**config.mk**
```make
export PLATFORM = ihp-sg13g2
export DESIGN_NAME = logit8_pla
export DESIGN_NICKNAME = d
export VERILOG_FILES = /design/src/rtl/logit_pla_pkg.sv /design/src/rtl/logit_seg_lookup.sv /design/src/rtl/logit8_pla.sv
export SDC_FILE = /design/constraint.sdc
export NUM_CORES = 1
export LEC_CHECK = 0
export BUFFER_PORTS_ARGS = -buffer_cell sg13g2_buf_2
export CORE_ASPECT_RATIO = 0.75
export CORE_MARGIN = 20
export CORE_UTILIZATION = 30
export CTS_CLUSTER_DIAMETER = 100
export DETAILED_ROUTE_END_ITERATION = 8
export SKIP_LAST_GASP = 1
export SLEW_MARGIN = 25
export SYNTH_ARGS = -nofsm -noshare
export SYNTH_HDL_FRONTEND = slang
export SYNTH_SLANG_ARGS = --single-unit
```
**constraint.sdc**
```tcl
create_clock -name clk -period 8 [get_ports clk]
set_input_delay 0.4 -clock clk [delete_from_list [all_inputs] [get_ports clk]]
set_output_delay 0.4 -clock clk [all_outputs]
set_load 0.05 [all_outputs]
```
**src/rtl/logit_pla_pkg.sv**
```systemverilog
// Shared constants, segment tables and pipeline payload types for the
// piecewise-linear logit (inverse sigmoid) unit.
package logit_pla_pkg;

  localparam int FRAC  = 8;
  localparam int GFRAC = 4;
  localparam int SAT_X = 1536;
  localparam int NSEG  = 8;
  localparam int KW    = 3;
  localparam int GW    = 12;
  localparam int PW    = 20;
  localparam int Y_LO  = 1;
  localparam int Y_HI  = 255;

  typedef enum logic [1:0] {
    SEG    = 2'd0,
    SAT_LO = 2'd1,
    SAT_HI = 2'd2
  } cls_e;

  // Knots sit on the forward sigmoid's breakpoints, so the two blocks round-trip.
  localparam logic [7:0] Y_TAB [NSEG] = '{
    8'd1, 8'd3, 8'd12, 8'd47, 8'd128, 8'd209, 8'd244, 8'd253
  };
  localparam logic signed [15:0] X_TAB [NSEG] = '{
    -16'sd1536, -16'sd1152, -16'sd768, -16'sd384,
    16'sd0, 16'sd384, 16'sd768, 16'sd1152
  };
  localparam logic [GW-1:0] G_TAB [NSEG] = '{
    12'd3072, 12'd683, 12'd176, 12'd76, 12'd76, 12'd176, 12'd683, 12'd3072
  };

  typedef struct packed {
    cls_e                 cls;
    logic [7:0]           y;
    logic [7:0]           yk;
    logic signed [15:0]   xk;
    logic [GW-1:0]        gk;
  } s1_t;

  typedef struct packed {
    cls_e               cls;
    logic signed [15:0] xk;
    logic [PW-1:0]      prod;
  } s2_t;

  function automatic logic signed [15:0] clamp_x(input logic signed [17:0] v);
    logic signed [17:0] lim;
    lim = 18'(SAT_X);
    if (v > lim)       return 16'(SAT_X);
    else if (v < -lim) return 16'(-SAT_X);
    else               return v[15:0];
  endfunction

endpackage

```
**src/rtl/logit_seg_lookup.sv**
```systemverilog
// Combinational classifier: picks the segment for a probability and returns
// its knot values and gain.
module logit_seg_lookup
  import logit_pla_pkg::*;
(
  input  logic [15:0]        y_i,
  output cls_e               cls_o,
  output logic [KW-1:0]      k_o,
  output logic [7:0]         yk_o,
  output logic signed [15:0] xk_o,
  output logic [GW-1:0]      gk_o,
  output logic               err_o
);

  always_comb begin
    k_o = '0;
    for (int i = 1; i < NSEG; i++)
      if (y_i >= {8'd0, Y_TAB[i]}) k_o = KW'(i);
  end

  always_comb begin
    if (y_i <= 16'(Y_LO))      cls_o = SAT_LO;
    else if (y_i >= 16'(Y_HI)) cls_o = SAT_HI;
    else                       cls_o = SEG;
  end

  assign yk_o  = Y_TAB[k_o];
  assign xk_o  = X_TAB[k_o];
  assign gk_o  = G_TAB[k_o];
  assign err_o = y_i > 16'(1 << FRAC);

endmodule

```
**src/rtl/logit8_pla.sv**
```systemverilog
// Q8.8 logit via 8 linear segments: classify -> multiply -> offset/clamp,
// globally stalled when the output is held, plus a range-error counter.
module logit8_pla
  import logit_pla_pkg::*;
#(
  parameter int CNT_W = 8
) (
  input  logic             clk,
  input  logic             rst_n,
  input  logic [15:0]      y_in,
  input  logic             in_valid,
  output logic             in_ready,
  output logic [15:0]      x_out,
  output logic             out_valid,
  input  logic             out_ready,
  output logic [CNT_W-1:0] range_err_cnt,
  input  logic             clear_err
);

  localparam int STAGES = 3;

  logic [STAGES:1]    vld_pipe_q;
  logic               stall, acc;
  s1_t                s1_d, s1_q;
  s2_t                s2_d, s2_q;
  logic signed [15:0] x_d, x_q;
  logic [CNT_W-1:0]   cnt_d, cnt_q;

  cls_e               lk_cls;
  logic [KW-1:0]      lk_k;
  logic [7:0]         lk_yk;
  logic signed [15:0] lk_xk;
  logic [GW-1:0]      lk_gk;
  logic               lk_err;

  logic [7:0]         d2;
  logic signed [17:0] sum3;

  assign stall    = vld_pipe_q[STAGES] && !out_ready;
  assign in_ready = !stall;
  assign acc      = in_valid && in_ready;

  logit_seg_lookup u_lookup (
    .y_i   (y_in),
    .cls_o (lk_cls),
    .k_o   (lk_k),
    .yk_o  (lk_yk),
    .xk_o  (lk_xk),
    .gk_o  (lk_gk),
    .err_o (lk_err)
  );

  always_comb begin
    s1_d     = '0;
    s1_d.cls = lk_cls;
    s1_d.y   = y_in[7:0];
    s1_d.yk  = lk_yk;
    s1_d.xk  = lk_xk;
    s1_d.gk  = lk_gk;
  end

  // Only meaningful for SEG, where y < 255 keeps the difference in 8 bits.
  assign d2 = s1_q.y - s1_q.yk;

  always_comb begin
    s2_d      = '0;
    s2_d.cls  = s1_q.cls;
    s2_d.xk   = s1_q.xk;
    s2_d.prod = PW'(d2) * PW'(s1_q.gk);
  end

  assign sum3 = {{2{s2_q.xk[15]}}, s2_q.xk} + {2'b00, s2_q.prod[PW-1:GFRAC]};

  always_comb begin
    x_d = '0;
    unique case (s2_q.cls)
      SAT_LO:  x_d = 16'(-SAT_X);
      SAT_HI:  x_d = 16'(SAT_X);
      default: x_d = clamp_x(sum3);
    endcase
  end

  always_ff @(posedge clk) begin
    if (!rst_n) begin
      vld_pipe_q <= '0;
      s1_q       <= '0;
      s2_q       <= '0;
      x_q        <= '0;
    end else if (!stall) begin
      vld_pipe_q <= {vld_pipe_q[STAGES-1:1], acc};
      if (acc)           s1_q <= s1_d;
      if (vld_pipe_q[1]) s2_q <= s2_d;
      if (vld_pipe_q[2]) x_q  <= x_d;
    end
  end

  always_comb begin
    cnt_d = cnt_q;
    if (clear_err)                          cnt_d = '0;
    else if (acc && lk_err && cnt_q != '1)  cnt_d = cnt_q + CNT_W'(1);
  end

  always_ff @(posedge clk) begin
    if (!rst_n) cnt_q <= '0;
    else        cnt_q <= cnt_d;
  end

  assign x_out         = x_q;
  assign out_valid     = vld_pipe_q[STAGES];
  assign range_err_cnt = cnt_q;

endmodule

```
==> flow_summary.yaml <==
run:
  maxCapViolCount: 0
final_layout:
  area_growth_pct: 8.541
  layout_commonest_cell: "nand2_1"
  drive_gt1_share_pct: 5.563
  post-route-util_pct: 33.72
  diodes: 0
  multi_input_area_mm2: 0.01116
  final_cell_mix: "nand2_1, nor2_1, o21ai_1"
  fillCellCount: 3459
  layout.nets: 1471
  seqCellArea_mm2: 0.003527
yosys:
  yosysWarnings: 1
  syn-cell-area_mm2: 0.01587
  ys_dominant_reg_cell: "dfrbpq_1"
  ys_types: 37
  ys_ff_latch: 72
  syn_area_per_cell_um2: 11.79
  syn-instance-count: 1346
  ys_seq_area_share_pct: 22.23
clocking:
  clkTransAtPathRegs_ns: 0.03
  cts_setup_buffers: 0
  clockBufferDepth: 2
  hold_buffers: 0
  cts_resized: 0
  cts_tree: "built"
  cts_root_buf: "buf_8"
  cts_num_sinks: 72
  cts_made_buffers: 17
  htreeDepth: 4
  clkLatencyLatePin_ns: 0.30
sta:
  fmax_mhz: 208.1
  min_period_ns: 4.805
  finalHoldViolations: 0
  timing.hold.ws_ns: 0.2939
  slew_violations: 0
  fin_skew_ns: 0.006448
  finalSetupTns_ns: 0
  setup-violations-final: 0
  worst_slew_pin_slew_ns: 0.4549
  drv_fanout: 1
  rsz0062_at_grt: "false"
  fin_crit_sh_pct: 60.07
  relSlewSlack_pct: 81.86
route:
  post_drt_via_cell_ratio: 6.593
  wire_per_inst_um: 25.80
  vias: 9599
  route.antenna.remaining_nets: 0
  drc_errors: 0
  metal4_length_um: 1225
  drt_pass1_iterations: 5
  metal3WireLength_um: 19790
  wl_metal2_um: 16520
  wl_um: 37570
  dr.first_iter.drc_count: 544
outcome:
  status: "complete, but fails checks"
  violations: "fanout limit"
setup_path:
  critPathKind: "reg2reg"
  path_delay_family: "compound AO/OA/AOI/OAI gates"
  r2r_start: "s1_q[29]"
  path_buf_inv: 2
  startpoint: "s1_q[29]"
  crit_path_start_kind: "flip-flop"
  worst_path_largest_cell_delay_ns: 0.39
  crit_chain: "nand2b_1 > a221oi_1 > or3_1 > nand4_1 > a221oi_1 > buf_1 > or3_1 > buf_1 > a221oi_1 > nor4_2 > nor4_1 > a221oi_1 > nand4_1 > and3_1 > a221oi_1 > o21ai_1 > a22oi_1 > a22oi_1 > o21ai_1 > a221oi_1 > or2_1 > a221oi_1"
  crit_path_frequent_cell: "a221oi_1"
  endpoint_kind: "flip-flop"
  arrival_ns: 4.96
  required_ns: 8.15
  crit_fanout: 8
  cpMaxStageDelayCell: "a221oi_1"
grt:
  grt_max_degree: 17
  grt_usage_pct: 6.671
  grt_pass1_wl_um: 59100
  grt_antenna_before_repair: 0
  grt_overflow: 0
  grt_pass1_vias: 9409
place:
  dp.final_hpwl_um: 31040
  portBuffers: 46
  gp_congestion: 0.5301
worst_hold_path:
  holdCritStartpoint: "y_in[0]"
  hp-class: "in2reg"
die:
  fp.dieW_um: 305.6
  dieArea_mm2: 0.07309
  tapCellCount: 0
  core.rowCount: 51
  dieHeight_um: 239.2
  io_pins: 47
  start_util_pct: 31.07
  core_mm2: 0.05108
pwr:
  vdd_ir_drop_max_uv: 987.3
  power_mw: 1.388
  p_per_area_mw_per_mm2: 80.56
  p_leak_nw: 2167
[cells in the mapped netlist (15+ instances only)]
master / instances / area, um^2
a21o_1: 37 / 469.9
a21oi_1: 120 / 1089
a221oi_1: 34 / 493.5
a22oi_1: 38 / 412.2
and2_1: 32 / 290.3
and3_1: 17 / 215.9
buf_1: 84 / 609.6
buf_2: 16 / 145.2
dfrbpq_1: 72 / 3527
inv_1: 44 / 239.5
nand2_1: 150 / 1089
nand2b_1: 25 / 226.8
nand3_1: 62 / 562.5
nand4_1: 30 / 326.6
nor2_1: 146 / 1060
nor2b_1: 20 / 181.4
nor3_1: 44 / 399.2
nor4_1: 22 / 239.5
o21ai_1: 134 / 1216
or2_1: 27 / 244.9
or3_1: 15 / 190.5
xnor2_1: 89 / 1292
xor2_1: 30 / 435.5
[routing by layer]
layer	vias to the layer above	GRT usage [%]	share of wire, %
Metal1	4881	-	-
Metal2	4459	13.80	44
Metal3	253	12.85	53
Metal4	6	0.05820	3.3
Metal5	-	0	0.096
[where the power goes]
part	internal (mW)	switching [mW]
sequential	0.509	0.0121
combinational	0.152	0.284
clock	0.302	0.127
[tightest hold or removal path: stages]
cell	delay [ns]
buf_2	0.07
nand2_1	0.04
a21oi_1	0.05
[registers in the layout, indices dropped and copies added (netlist names)]
signal         cells
s1_q              26
x_out             12
vld_pipe_q         3
range_err_cnt      8
s2_q              23
[layout make-up]
| cell class | instances | area share, % |
|---|---|---|
| multi-input cells | 1119 | 64.78 |
| flip-flops and latches | 72 | 20.48 |
| repair buffers | 124 | 5.709 |
| clock buffers | 17 | 4.351 |
| tie cells | 72 | 3.034 |
| inverters | 44 | 1.390 |
| clock inverters | 8 | 0.2528 |
[cells by family (layout without fill, tap and decap cells)]
kind of cell	Yosys count	after routing	synth area share, %
and+or+nand+nor	619	619	34.29
AOI/OAI and AO/OA	368	368	23.65
buffers and inverters	154	193	7.410
xor gates and xnor gates	119	119	10.89
DFF	72	72	22.23
muxes	13	13	1.487
other	1	72	0.04574
[metrics by stage]
step / cells / cell area (um^2) / setup WS, ns
after CTS: 1456 / 17220 / 3.322
after global routing: 1456 / 17220 / 2.753
after global placement: 1431 / 16430 / 3.490
after detailed placement: 1431 / 16430 / 3.361
final: 1456 / 17220 / 3.195
after floorplan: 1417 / 16380 / 4.367
[worst paths after layout]
path / end / slack, ns / cells after the start
max: s2_q[18] / 3.19 / 22
min: s1_q[36] / 0.29 / 3
max reg2reg: s2_q[18] / 3.19 / 22
min reg2reg: s1_q[40] / 0.31 / 2
(Power assumes the default switching activity.)
